--- config.mk ---
export PLATFORM = asap7
export DESIGN_NAME = input_buffer
export DESIGN_NICKNAME = d
export VERILOG_FILES = /design/src/rtl/io_map_pkg.sv /design/src/rtl/debounce_cell.sv /design/src/rtl/input_buffer.sv
export SDC_FILE = /design/constraint.sdc
export NUM_CORES = 1
export LEC_CHECK = 0
export BUFFER_PORTS_ARGS = -buffer_cell BUFx2_ASAP7_75t_R
export CAP_MARGIN = 20
export CORE_MARGIN = 2
export CORE_UTILIZATION = 29
export CORNER = BC
export CTS_CLUSTER_DIAMETER = 50
export CTS_CLUSTER_SIZE = 16
export DETAILED_ROUTE_END_ITERATION = 7
export PLACE_DENSITY = 0.47
export SLEW_MARGIN = 20
export SYNTH_ARGS = -nofsm -noshare
export SYNTH_HDL_FRONTEND = slang
export SYNTH_HIERARCHICAL = 1
export SYNTH_MINIMUM_KEEP_SIZE = 0
export SYNTH_SLANG_ARGS = --single-unit
--- constraint.sdc ---
# times in ps, capacitances in fF
create_clock -name i_clk -period 580 [get_ports i_clk]
set_clock_uncertainty 10 [all_clocks]
set_input_delay 29 -clock i_clk [delete_from_list [all_inputs] [get_ports i_clk]]
set_output_delay 29 -clock i_clk [all_outputs]
set_load 2 [all_outputs]
--- src/rtl/io_map_pkg.sv ---
// I/O region map shared by the input buffer, output buffer and load mux.
// Offsets are the low 16 address bits inside the I/O window.
package io_map_pkg;

  localparam logic [15:0] IO_SW_OFFSET  = 16'h7800;
  localparam logic [15:0] IO_BTN_OFFSET = 16'h7810;

  localparam int BTN_LEVEL_LSB = 0;
  localparam int BTN_FLAG_LSB  = 8;

endpackage

--- src/rtl/debounce_cell.sv ---
// One pushbutton: two-flop sync, stability counter and debounced level.
// o_rise is high in the cycle whose edge takes the level 0->1.
module debounce_cell #(
  parameter int DEBOUNCE_CYCLES = 250000
) (
  input  logic i_clk,
  input  logic i_reset,
  input  logic i_btn_n,
  output logic o_level,
  output logic o_rise
);

  localparam int CW = $clog2(DEBOUNCE_CYCLES);
  localparam logic [CW-1:0] CNT_MAX = CW'(DEBOUNCE_CYCLES - 1);

  logic          r_meta;
  logic          r_sync;
  logic          r_level;
  logic [CW-1:0] r_cnt;
  logic          w_s;
  logic          w_done;

  assign w_s    = ~r_sync;
  assign w_done = (w_s != r_level) && (r_cnt == CNT_MAX);
  assign o_rise = w_done & w_s;
  assign o_level = r_level;

  // Sync flops reset to the released pin level so reset never looks like a press.
  always_ff @(posedge i_clk or negedge i_reset) begin
    if (!i_reset) begin
      r_meta  <= 1'b1;
      r_sync  <= 1'b1;
      r_level <= 1'b0;
      r_cnt   <= '0;
    end else begin
      r_meta <= i_btn_n;
      r_sync <= r_meta;
      if (w_s == r_level) begin
        r_cnt <= '0;
      end else if (w_done) begin
        r_level <= w_s;
        r_cnt   <= '0;
      end else begin
        r_cnt <= r_cnt + 1'b1;
      end
    end
  end

endmodule

--- src/rtl/input_buffer.sv ---
// Switch/pushbutton input peripheral: sync, debounce, sticky press flags
// with write-1-to-clear, exposed as b_io_sw / b_io_btn read buffers.
module input_buffer
  import io_map_pkg::*;
#(
  parameter int SW_WIDTH        = 10,
  parameter int BTN_WIDTH       = 4,
  parameter int DEBOUNCE_CYCLES = 250000
) (
  input  logic                 i_clk,
  input  logic                 i_reset,
  input  logic [SW_WIDTH-1:0]  i_io_sw,
  input  logic [BTN_WIDTH-1:0] i_io_btn,
  input  logic                 i_st_en,
  input  logic                 i_io_valid,
  input  logic [31:0]          i_st_addr,
  input  logic [31:0]          i_st_data,
  output logic [31:0]          b_io_sw,
  output logic [31:0]          b_io_btn,
  output logic                 o_btn_event
);

  if (DEBOUNCE_CYCLES < 2) begin : g_bad_dc
    $error("DEBOUNCE_CYCLES must be at least 2");
  end
  if (BTN_WIDTH < 1 || BTN_WIDTH > 8) begin : g_bad_btn
    $error("BTN_WIDTH must be 1..8");
  end
  if (SW_WIDTH < 1 || SW_WIDTH > 32) begin : g_bad_sw
    $error("SW_WIDTH must be 1..32");
  end

  logic [SW_WIDTH-1:0]  r_sw_meta;
  logic [SW_WIDTH-1:0]  r_sw_sync;
  logic [BTN_WIDTH-1:0] w_level;
  logic [BTN_WIDTH-1:0] w_rise;
  logic [BTN_WIDTH-1:0] w_clr;
  logic [BTN_WIDTH-1:0] w_flag_nxt;
  logic [BTN_WIDTH-1:0] r_flag;
  logic                 r_event;
  logic                 w_btn_wr;
  logic                 w_unused;

  for (genvar g = 0; g < BTN_WIDTH; g++) begin : g_btn
    debounce_cell #(
      .DEBOUNCE_CYCLES(DEBOUNCE_CYCLES)
    ) u_cell (
      .i_clk   (i_clk),
      .i_reset (i_reset),
      .i_btn_n (i_io_btn[g]),
      .o_level (w_level[g]),
      .o_rise  (w_rise[g])
    );
  end

  assign w_btn_wr = i_st_en & i_io_valid
                  & (i_st_addr[15:0] == IO_BTN_OFFSET);
  assign w_clr = {BTN_WIDTH{w_btn_wr}}
               & i_st_data[BTN_FLAG_LSB +: BTN_WIDTH];
  // A press landing on the same edge as a clear must not be lost.
  assign w_flag_nxt = (r_flag & ~w_clr) | w_rise;
  assign w_unused = ^{i_st_addr[31:16], i_st_data};

  always_ff @(posedge i_clk or negedge i_reset) begin
    if (!i_reset) begin
      r_sw_meta <= '0;
      r_sw_sync <= '0;
      r_flag    <= '0;
      r_event   <= 1'b0;
    end else begin
      r_sw_meta <= i_io_sw;
      r_sw_sync <= r_sw_meta;
      r_flag    <= w_flag_nxt;
      r_event   <= |w_flag_nxt;
    end
  end

  assign b_io_sw     = 32'(r_sw_sync);
  assign o_btn_event = r_event;

  always_comb begin
    b_io_btn = '0;
    b_io_btn[BTN_LEVEL_LSB +: BTN_WIDTH] = w_level;
    b_io_btn[BTN_FLAG_LSB +: BTN_WIDTH]  = r_flag;
  end

endmodule
# Word-level counts from Yosys, hierarchy flattened
# Cells that the tools add are included.
[word_totals]
reg_bits = 109
input_bits = 82
word_cells = 72
[op_classes]
addsub = 4
n_eq_ne = 13
muxes = 8
bitwise_logic = 18
reduce_logical = 9
[ops]
columns = ["op", "n"]
rows = [
  ["18-bit 2-to-1 mux", 8],
  ["18-bit by 1-bit adder with 18-bit output (second input constant)", 4],
  ["18-bit equality test (second input constant)", 4],
  ["16-bit by 15-bit equality test with 1-bit output (second input constant)", 1],
  ["4-bit AND", 2],
  ["1-bit inverter", 8],
  ["2-bit AND reduction", 4],
  ["1-bit AND", 6],
  ["1-bit equality test", 4],
  ["1-bit logical AND", 4],
  ["1-bit != test", 4],
  ["4-bit inverter", 1],
  ["4-bit OR", 1],
  ["4-bit OR reduction", 1],
]

# Longest topological paths before layout
# Gate-level depths: netlist (run 1).
[logic_depth]
word_depth = 7
depth_mapped = 7

# Hierarchy
# Netlist (run 1), hierarchy kept.
[modules_own_cells]
columns = ["module", "instances", "cells_each", "area_per_inst_um2", "seq_area_each_um2"]
rows = [
  ["debounce_cell", 4, 104, 16.125, 7.961],
  ["input_buffer", 1, 119, 16.067, 9.477],
]

# Worst setup path before layout (run 1)
# OpenSTA, ideal clock, no wires.
[synth_path]
kind = "reg2reg"
startpoint = "register g_btn[3].u_cell.r_cnt[5]"
endpoint = "register r_event, in the netlist o_btn_event"
arrival_ps = 192.9
required_ps = 563.9
path_slack_ps = 371.0
stages_incl_launch_ff = 8
path_buffers = 0
period_less_slack_ps = 209.0
path_cell_list = "DFFASRHQNx1 NAND2x1 NOR3x1 AND4x1 AND3x1 OR5x1 OA22x2 OR4x2"
[synth_via]
elab_chain_cells = 5
[synth_rtl]
columns = ["element", "line", "text"]
rows = [
  ["start: declaration", "debounce_cell.sv:19", "logic [CW-1:0] r_cnt;"],
  ["start signal: assignment", "debounce_cell.sv:44", "r_cnt <= r_cnt + 1'b1;"],
  ["18-bit equality test", "debounce_cell.sv:24", "assign w_done = (w_s != r_level) && (r_cnt == CNT_MAX);"],
  ["1-bit logical AND", "debounce_cell.sv:24", ""],
  ["1-bit AND", "debounce_cell.sv:25", "assign o_rise = w_done & w_s;"],
  ["net w_rise[3]", "input_buffer.sv:36", "logic [BTN_WIDTH-1:0] w_rise;"],
  ["4-bit OR", "input_buffer.sv:61", "assign w_flag_nxt = (r_flag & ~w_clr) | w_rise;"],
  ["net w_flag_nxt[3]", "input_buffer.sv:38", "logic [BTN_WIDTH-1:0] w_flag_nxt;"],
  ["4-bit OR reduction", "input_buffer.sv:74", "r_event <= |w_flag_nxt;"],
  ["end signal: assignment", "input_buffer.sv:74", ""],
  ["end: declaration", "input_buffer.sv:40", "logic r_event;"],
]
# The timed path passes the listed nets, and every way through them passes these cells.
# A chain may end at the register's enable or synchronous reset.

# Final worst setup path (run 1)
[layout_path]
startpoint = "register g_btn[1].u_cell.r_cnt[0]"
endpoint = "register r_event, in the netlist o_btn_event"
[layout_via]
elab_chain_cells = 5
[layout_rtl]
columns = ["element", "line"]
rows = [
  ["start: declaration", "debounce_cell.sv:19"],
  ["start signal: assignment", "debounce_cell.sv:44"],
  ["18-bit equality test", "debounce_cell.sv:24"],
  ["1-bit logical AND", "debounce_cell.sv:24"],
  ["1-bit AND", "debounce_cell.sv:25"],
  ["net w_rise[1]", "input_buffer.sv:36"],
  ["4-bit OR", "input_buffer.sv:61"],
  ["net w_flag_nxt[1]", "input_buffer.sv:38"],
  ["4-bit OR reduction", "input_buffer.sv:74"],
]
# The timed path passes the listed nets, and every way through them passes these cells.

==> results of run 1 <==
-- synth_stat cells (all sizes together) (12+ instances only) --
cell,instances
AND2,20
AND3,44
BUF,58
DFFASRHQN,109
INV,78
NAND2,35
OA211,12
OAI21,20
OR2,13
OR3,24
OR4,31
OR5,17
XNOR2,12
-- through the flow --
stage / hold WS, ps / setup WS, ps
floorplan: -6.79 / 371
global placement: 20.2 / 352
detailed placement: 20.2 / 353
CTS: 6.37 / 348
global route: 6.21 / 341
finish: 7.83 / 348
-- area by class of cell --
cell class / count / area, sq um / share of cell area (%)
multi-input combinational: 284 / 30.8 / 32.1
tap: 122 / 3.56 / 3.71
sequential: 109 / 41.3 / 43.1
clock buffer: 10 / 1.15 / 1.20
inverter: 78 / 3.41 / 3.56
timing repair buffer: 114 / 8.34 / 8.70
tie: 155 / 6.78 / 7.07
clock inverter: 6 / 0.539 / 0.563
-- worst register-to-register path: cells and delay by family (launching register included) --
kind | cells | stage delay [ps]
simple gates | 5 | 124
buf+inv | 1 | 10
flops | 1 | 60
compound gates | 1 | 17
-- per-layer routing --
layer  wire [um]  vias to the layer above
M5            85                        0
M1             -                     2025
M4           117                       87
M2           594                     3006
M3           808                      230
M7             0                        -
M6             0                        0
-- flip-flops by register name, indices dropped and copies added, names as in the netlist --
signal                count
g_btn.u_cell/r_cnt       72
r_sw_meta                10
r_sw_sync                10
g_btn.u_cell/o_level      4
g_btn.u_cell/r_meta       4
g_btn.u_cell/r_sync       4
r_flag                    4
o_btn_event               1
-- power by group through the flow --
stage / Clock [mW] / Combinational (mW) / Sequential [mW]
3_3_place_gp: 0 / 0.0391 / 0.192
6_report: 0.158 / 0.0478 / 0.186
3_5_place_dp: 0 / 0.0393 / 0.192
5_1_grt: 0.169 / 0.0515 / 0.187
4_1_cts: 0.162 / 0.0475 / 0.186
2_1_floorplan: 0 / 0.0316 / 0.191
-- final timing paths --
kind / start / endpoint / slack [ps] / depth (start not counted)
worst max-delay path: g_btn[1].u_cell/r_cnt[0] / o_btn_event / 348 / 7
worst min-delay path: i_reset / g_btn[3].u_cell/r_cnt[15] / 8 / 1
worst max register to register: g_btn[1].u_cell/r_cnt[0] / o_btn_event / 348 / 7
worst min register to register: g_btn[2].u_cell/r_meta / g_btn[2].u_cell/r_sync / 19 / 1
max in group asynchronous: i_reset / g_btn[2].u_cell/r_meta / 444 / 2
min in group i_clk: i_st_data[8] / r_flag[0] / 9 / 4
-- kinds of logic (layout without fill, tap and decap cells) --
| kind of cell | after synthesis | count (layout) | share of synthesized area [%] |
|---|---|---|---|
| buffers and inverters | 136 | 208 | 10.2 |
| AO/OA/AOI/OAI | 52 | 52 | 7.82 |
| flip-flops | 109 | 109 | 51.3 |
| other | 6 | 155 | 0.326 |
| XOR/XNOR | 20 | 20 | 4.05 |
| AND/OR/NAND/NOR | 212 | 212 | 26.3 |
==> summary.md, run 1 <==
| Metric | Value |
|---|---|
| Share of power burned in the clock network | 40.2% |
| Syn_area_per_cell | 0.151 sq um |
| M3 demand-to-capacity share in global routing | 9.22% |
| Largest stage delay on the critical path | 60 ps |
| Synth area leader | DFFASRHQNx1 |
| Cell family with the largest share of critical-path delay | simple AND/OR/NAND/NOR gates |
| M2 Usage GRT | 9.56% |
| Grt ovf | 0 |
| Die H | 20.7 um |
| Portion of the clock cycle consumed by the worst path in the final layout | 40.1% |
| Wirelength, routed | 1610 um |
| Switch share | 34.5% |
| Main synth FF type | DFFASRHQNx1 |
| Number of standard-cell rows in the floorplan | 61 |
| Transition at the pin with the smallest max-transition slack | 225 ps |
| Post-synth top area share | 51.3% |
| Data required time of the worst path | 609 ps |
| Summed instance area of the synthesized netlist | 80.6 sq um |
| Top area cells in the synthesized netlist | DFFASRHQNx1, BUFx2, INVx1 |
| Final hold violation count | 0 |
| Number of fill cells in the layout | 1,361 |
| CTS buffer count | 9 |
| Core area | 273 sq um |
| Register clock-pin slew on the reported worst setup and hold paths | 24 ps |
| Minimum clock period | 232 ps |
| Hold-fix buffers, CTS | 56 |
| Worst VDD drop | 1.46 mV |
| Post-layout instance area | 95.9 sq um |
| Static power due to leakage | 41.5 nW |
| Post-route antenna net violation count | 0 |
| Maximum number of pins on one net before global-route repair | 64 |
| Setup repair after global routing missed its margin | false |
| Count of H-tree levels built during CTS | 3 |
| Start-to-end type of the worst setup path | reg -> reg |
| Top-Level Pins | 147 |
| ANT cells | 0 |
| Total routing usage reported by global routing | 4.57% |
| Half-perimeter wire length of the detailed placement result | 1170 um |
| Total Negative Setup Slacks | 0 ps |
| Via count | 5,348 |
| CP dominant cell by count | OR4x2 |
| CP bufs+invs | 1 |
| Number of synthesized register bits | 109 |
| Clock root buffer master | BUFx4 |
| Instance area at placement | 90.1 sq um |
| PortBufs | 56 |
| Die Span X | 20.7 um |
| Gates resized, CTS repair | 0 |
| Clock insertion delay at the later pin of the skew report | 51 ps |
| Post-layout power | 0.392 mW |
| Wire length of the first global-routing pass | 2590 um |
| Number of iterations in the first detailed-routing pass | 3 |
| Overall die area | 427 sq um |
| Final core utilization | 35.1% |
| Slowest cell on crit path | DFFASRHQNx1 |
| Global Route M4 Usage | 1.61% |
| Slew Viols, Final | 0 |
| Number of setup violations in the final report | 0 |
| Internal | 0.256 mW |
| P&R area growth vs syn | 19.0% |
| CTS sink count | 109 |
| Fraction of power consumed by combinational cells | 12.2% |
| CTS tree | built |
| Fmax | 4.30 GHz |
| Worst Setup Start Kind | register |
| Gpl congestion | 0.539 |
| Crit Path Max Fanout | 6 |
| Post-Layout Cell Count | 878 |
| Fraction of synthesis flops using an asynchronous set or reset pin | 100% |
| Relative contribution of sequential cells to total power | 47.5% |
| Initial standard-cell utilization of the core | 29.5% |
| Worst hold path class | in -> async |
| Power density over the cells | 4090 nW/um^2 |
| Average detailed-routed wire length per instance | 1.83 um |
| Setup Fix Bufs, Post-CTS | 0 |
| Fraction of the yosys area taken by sequential cells | 51.3% |
| Status | complete, no violations |
| # DRC | 0 |
| Ys Warns | 36 |
| Relative slew margins | 29.7% |
| Post-synthesis cell type count | 30 |
| Share of post-route cells with drive strength above 1 | 30.7% |
| Most common library cell in the layout ignoring fill and taps | BUFx2 |
| Number of instances in the synthesized netlist | 535 |
| DRC violation total after the first TritonRoute iteration | 98 |
| Arrival time at the worst endpoint | 262 ps |
| Layout Nets | 833 |
| Maximum clock insertion buffer count | 2 |
| Critical path, cell by cell | OR4x2, INVx1, AND4x1, AND3x1, OR5x1, OA22x2, OR4x2 |
| Vias in the first global route | 5,077 |
| Max-Cap Viols | 0 |
| Number of cells after detailed placement | 806 |
| Vias/cell | 6.09 |
| Capturing element type of the critical path | register |
| Most congested layer reported by global routing | M2 |
| P_sw | 0.135 mW |
| Most frequent cells in the layout | BUFx2, DFFASRHQNx1, TIEHIx1, INVx1, TIELOx1 |
Note: power is estimated with default switching activity, not from simulation.
==> run 2: changes to the inputs <==
==> constraint.sdc (replaced) <==
# times in ps, capacitances in fF
create_clock -name i_clk -period 225 [get_ports i_clk]
set_clock_uncertainty 10 [all_clocks]
set_input_delay 11.25 -clock i_clk [delete_from_list [all_inputs] [get_ports i_clk]]
set_output_delay 11.25 -clock i_clk [all_outputs]
set_load 2 [all_outputs]
==> summary.md, run 2 (synthesis gave the netlist of run 1 again) <==
| Metric | Value |
|---|---|
| Post-Layout Cell Count | 957 |
| Initial standard-cell utilization of the core | 29.5% |
| Die Span X | 20.7 um |
| Crit Path Max Fanout | 8 |
| Via count | 5,677 |
| Maximum clock insertion buffer count | 2 |
| Most frequent cells in the layout | BUFx2, DFFASRHQNx1, TIEHIx1, INVx1, BUFx3 |
| Number of cells after detailed placement | 861 |
| P_sw | 0.353 mW |
| Final hold violation count | 0 |
| Average detailed-routed wire length per instance | 1.79 um |
| Vias/cell | 5.93 |
| Count of H-tree levels built during CTS | 3 |
| Total routing usage reported by global routing | 4.88% |
| Vias in the first global route | 5,468 |
| Max reg flops | 72 |
| Register clock-pin slew on the reported worst setup and hold paths | 25 ps |
| Sequential cell area | 41.3 sq um |
| Biggest registers after layout | g_btn.u_cell/r_cnt x72, r_sw_meta x10, r_sw_sync x10 |
| Cell depth of the worst flop-to-flop path | 4 |
| Number of fill cells in the layout | 1,366 |
| Relative slew margins | 71.0% |
| Beginning of the critical path | g_btn[1].u_cell/r_cnt[1] |
| Start-to-end type of the worst setup path | reg -> reg |
| Endpoint of the worst-slack reg-to-reg timing path | g_btn[1].u_cell/r_cnt[17] |
| Amount of wire on M3 after detailed routing | 857 um |
| Fmax | 4.52 GHz |
| Share of post-route cells with drive strength above 1 | 37.2% |
| Number of iterations in the first detailed-routing pass | 3 |
| Most common library cell in the layout ignoring fill and taps | BUFx2 |
| Wirelength, routed | 1710 um |
| CTS sink count | 109 |
| Clock insertion delay at the later pin of the skew report | 51 ps |
| Number of standard-cell rows in the floorplan | 61 |
| Worst Setup Start Kind | register |
| Transition at the pin with the smallest max-transition slack | 92.8 ps |
| Portion of the clock cycle consumed by the worst path in the final layout | 98.2% |
| Power density over the cells | 9930 nW/um^2 |
| Internal | 0.666 mW |
| Die H | 20.7 um |
| Overall die area | 427 sq um |
| Setup Fix Bufs, Post-CTS | 0 |
| Slew Viols, Final | 0 |
| Static power due to leakage | 50.2 nW |
| Share of power burned in the clock network | 38.8% |
| Total routed wire length on the M2 layer | 648 um |
| Routed length on M4 | 117 um |
| Arrival time at the worst endpoint | 249 ps |
| Register name with the most flops | g_btn.u_cell/r_cnt |
| # DRC | 0 |
| Half-perimeter wire length of the detailed placement result | 1290 um |
| Relative contribution of sequential cells to total power | 46.7% |
| Core area | 273 sq um |
| Capturing instance or port of the critical path | g_btn[1].u_cell/r_cnt[17] |
| Capturing element type of the critical path | register |
| Setup repair after global routing missed its margin | false |
| DRC violation total after the first TritonRoute iteration | 107 |
| PortBufs | 56 |
| Fraction of power consumed by combinational cells | 14.5% |
| Max-Cap Viols | 0 |
| Worst r2r src | g_btn[1].u_cell/r_cnt[1] |
| Minimum clock period | 221 ps |
| Wire length of the first global-routing pass | 2750 um |
| ANT cells | 0 |
| Worst hold path class | in -> reg |
| Total Negative Setup Slacks | 0 ps |
| Worst VDD drop | 4.19 mV |
| P&R area growth vs syn | 27.4% |
| CTS buffer count | 9 |
| Status | complete, no violations |
| Area of the multi-input gates | 30.8 sq um |
| CTS tree | built |
| Gpl congestion | 0.548 |
| Switch share | 34.6% |
| Layout Nets | 912 |
| Reg2reg setup slack | 4 ps |
| Number of setup violations in the final report | 0 |
| Clock root buffer master | BUFx4 |
| Top-Level Pins | 147 |
| Data required time of the worst path | 253 ps |
| Maximum number of pins on one net before global-route repair | 26 |
| Grt ovf | 0 |
| Post-route antenna net violation count | 0 |
run 2: worst min-delay path by stage:
stage / start / to / slack, ps / cells past startpoint
finish: i_st_addr[7] / r_flag[2] / 3 / 3
global placement: i_io_btn[2] / g_btn[2].u_cell/r_meta / 2 / 1
detailed placement: i_io_sw[1] / r_sw_meta[1] / 2 / 1
CTS: i_st_addr[14] / r_flag[3] / 0.4 / 4
floorplan: i_reset / g_btn[0].u_cell/r_meta / -25 / 0
global route: i_st_addr[14] / r_flag[3] / 0.6 / 4
run 2: timing repair:
action / CTS / global route
hold buffers: 80 / 0
resized for setup: 0 / 0
hold endpoints to repair: 43 / 0
setup endpoints to repair: 0 / 0
run 2: worst max-delay path: stages (launching register included):
cell and delay [ps]:
DFFASRHQNx1 57, OR5x1 56, OR3x1 45, OAI21x1 16, AND3x2 21
run 2: stage by stage:
stage               hold slack, ps  total power, mW  util [%]  setup slack [ps]  instance area, sq um
finish                        2.75             1.02      37.6              3.95                   103
floorplan                    -24.5            0.574         -              16.0                  87.1
detailed placement            2.41            0.607      34.8              9.68                  95.0
CTS                          0.377             1.03      37.6              5.65                   103
global route                 0.556             1.06      37.6             0.399                   103
global placement              2.40            0.606      34.8              10.9                  95.0
run 2: metal layers:
metal / part of all wire (%) / track usage (%)
M2: 38 / 10.3
M3: 50 / 10.1
M4: 6.8 / 1.65
M5: 5.1 / 1.85
M6: 0 / 0
M7: 0 / 0
run 2: cell type report:
type                    instances  share of cell area (%)
flip-flops and latches        109                    40.3
multi-input cells             284                    30.0
repair buffers                193                    14.6
tie cells                     155                    6.61
well taps                     122                    3.47
inverters                      78                    3.32
clock buffers                  10                    1.07
clock inverters                 6                   0.739
run 2: power groups by stage:
| stage | sequential (mW) | combinational [mW] | clock, mW |
|---|---|---|---|
| floorplan | 0.493 | 0.0813 | 0 |
| global placement | 0.490 | 0.115 | 0 |
| detailed placement | 0.491 | 0.117 | 0 |
| CTS | 0.476 | 0.147 | 0.409 |
| global route | 0.477 | 0.158 | 0.428 |
| finish | 0.476 | 0.148 | 0.396 |
==> run 3: changes to the inputs <==
==> constraint.sdc (replaced) <==
# times in ps, capacitances in fF
create_clock -name i_clk -period 225 [get_ports i_clk]
set_clock_uncertainty 10 [all_clocks]
set_input_delay 45 -clock i_clk [delete_from_list [all_inputs] [get_ports i_clk]]
set_output_delay 45 -clock i_clk [all_outputs]
set_load 2 [all_outputs]
==> summary.md, run 3 (synthesis gave the netlist of run 1 again) <==
| Metric | Value |
|---|---|
| Share of post-route cells with drive strength above 1 | 33.6% |
| CTS tree | built |
| Endpoint of the worst-slack reg-to-reg timing path | o_btn_event |
| Minimum clock period | 217 ps |
| Static power due to leakage | 48.3 nW |
| Relative contribution of sequential cells to total power | 47.5% |
| Number of setup violations in the final report | 0 |
| Share of power burned in the clock network | 39.4% |
| Total routed wire length on the M2 layer | 629 um |
| Portion of the clock cycle consumed by the worst path in the final layout | 96.3% |
| Half-perimeter wire length of the detailed placement result | 1280 um |
| Amount of wire on M3 after detailed routing | 807 um |
| Max-Cap Viols | 0 |
| Vias/cell | 5.94 |
| Number of standard-cell rows in the floorplan | 61 |
| Via count | 5,409 |
| Capturing element type of the critical path | register |
| Status | complete, no violations |
| Maximum clock insertion buffer count | 2 |
| Fmax | 4.61 GHz |
| Post-placement worst setup slack | 12.7 ps |
| Layout Nets | 866 |
| Final hold violation count | 0 |
| Wire length of the first global-routing pass | 2660 um |
| P&R area growth vs syn | 22.9% |
| Post-Layout Cell Count | 911 |
| Crit Path Max Fanout | 4 |
| Post-route antenna net violation count | 0 |
| Slew Viols, Final | 0 |
| Most frequent cells in the layout | DFFASRHQNx1, TIEHIx1, BUFx2, INVx1, BUFx3 |
| Vias in the first global route | 5,301 |
| Register name with the most flops | g_btn.u_cell/r_cnt |
| Transition at the pin with the smallest max-transition slack | 77.7 ps |
| Number of iterations in the first detailed-routing pass | 4 |
| Die Span X | 20.7 um |
| Biggest registers after layout | g_btn.u_cell/r_cnt x72, r_sw_meta x10, r_sw_sync x10 |
| Minimum setup slack in the final design | 8.21 ps |
| Switch share | 36.0% |
| Initial standard-cell utilization of the core | 29.5% |
| Cell depth of the worst flop-to-flop path | 7 |
| Worst r2r src | g_btn[2].u_cell/r_cnt[15] |
| Routed length on M4 | 119 um |
| Worst hold path class | in -> reg |
| Count of H-tree levels built during CTS | 3 |
| Average detailed-routed wire length per instance | 1.80 um |
| Setup repair after global routing missed its margin | false |
| Grt ovf | 0 |
| DRC violation total after the first TritonRoute iteration | 105 |
| CTS sink count | 109 |
| # DRC | 0 |
| Data required time of the worst path | 254 ps |
| Arrival time at the worst endpoint | 246 ps |
| PortBufs | 56 |
| P_sw | 0.360 mW |
| Beginning of the critical path | g_btn[2].u_cell/r_cnt[15] |
| CTS buffer count | 9 |
| Die H | 20.7 um |
| Wirelength, routed | 1640 um |
| Register clock-pin slew on the reported worst setup and hold paths | 25 ps |
| Gpl congestion | 0.538 |
| Post-layout instance area | 99.1 sq um |
| Capturing instance or port of the critical path | o_btn_event |
| Overall die area | 427 sq um |
| Reg2reg setup slack | 8 ps |
| Power density over the cells | 10,100 nW/um^2 |
| Max reg flops | 72 |
| Total routing usage reported by global routing | 4.67% |
| Core area | 273 sq um |
| Top-Level Pins | 147 |
| Start-to-end type of the worst setup path | reg -> reg |
| Total Negative Setup Slacks | 0 ps |
| Clock insertion delay at the later pin of the skew report | 51 ps |
| Instance area at placement | 95.0 sq um |
| Post-layout power | 1.00 mW |
| Worst Setup Start Kind | register |
| ANT cells | 0 |
| Internal | 0.640 mW |
| Worst VDD drop | 4.09 mV |
| Number of cells after detailed placement | 861 |
| Relative slew margins | 75.7% |
| Clock root buffer master | BUFx4 |
| Maximum number of pins on one net before global-route repair | 30 |
| Fraction of power consumed by combinational cells | 13.1% |
| Gates resized, CTS repair | 0 |
==> run 3: cell count changes in the layout (fill, tap and decap cells not counted), sizes merged <==
cell,previous run,this run
INV,83,85
CKINVDC,1,0
BUF,203,156
==> run 3: how the worst min path moves through the flow <==
stage / from / end / slack (ps) / cells after the start
finish: i_io_btn[3] / g_btn[3].u_cell/r_meta / 4 / 3
global route: i_io_sw[1] / r_sw_meta[1] / 0.07 / 3
CTS: i_io_btn[0] / g_btn[0].u_cell/r_meta / 0.3 / 3
floorplan: i_reset / g_btn[0].u_cell/r_meta / 9 / 0
detailed placement: r_sw_meta[0] / r_sw_sync[0] / 21 / 1
global placement: r_sw_meta[3] / r_sw_sync[3] / 21 / 1
==> run 3: metal layers <==
| metal | vias to the layer above | share of wire (%) | global-route usage (%) |
|---|---|---|---|
| M1 | 2090 | - | - |
| M2 | 3002 | 38 | 9.99 |
| M3 | 227 | 49 | 9.48 |
| M4 | 88 | 7.3 | 1.72 |
| M5 | 2 | 4.9 | 1.65 |
| M6 | 0 | 0 | 0 |
| M7 | - | 0 | 0 |
==> run 3: area by class of cell <==
class / count / area, sq um
flip-flops and latches: 109 / 41.3
well taps: 122 / 3.56
inverters: 78 / 3.41
tie cells: 155 / 6.78
clock inverters: 7 / 0.700
fillers: 1357 / 174
multi-input cells: 284 / 30.8
clock buffers: 9 / 0.919
repair buffers: 147 / 11.6
==> run 3: critical path, cell delays in order, from the launching register on <==
cell         delay, ps
DFFASRHQNx1         54
NOR2x1              11
AND5x1              31
AND4x1              27
AND3x1              24
OR5x1               17
OA22x2              17
OR4x2               12
==> run 3: power by group through the flow <==
stage / sequential (mW) / clock, mW / combinational [mW]
after floorplan: 0.493 / 0 / 0.0813
after global routing: 0.476 / 0.427 / 0.141
after CTS: 0.475 / 0.407 / 0.129
after global placement: 0.489 / 0 / 0.117
after detailed placement: 0.489 / 0 / 0.118
final: 0.474 / 0.394 / 0.131
==> run 3: stage by stage <==
stage | hold WS [ps] | util (%)
finish | 3.94 | 36.3
global route | 0.0717 | 36.3
CTS | 0.322 | 36.2
detailed placement | 21.3 | 34.8
global placement | 20.9 | 34.8
floorplan | 9.21 | -
==> run 3: timing repair <==
item	CTS	global route
endpoints found under the hold margin	25	4
hold buffers	30	4
setup buffers	0	0
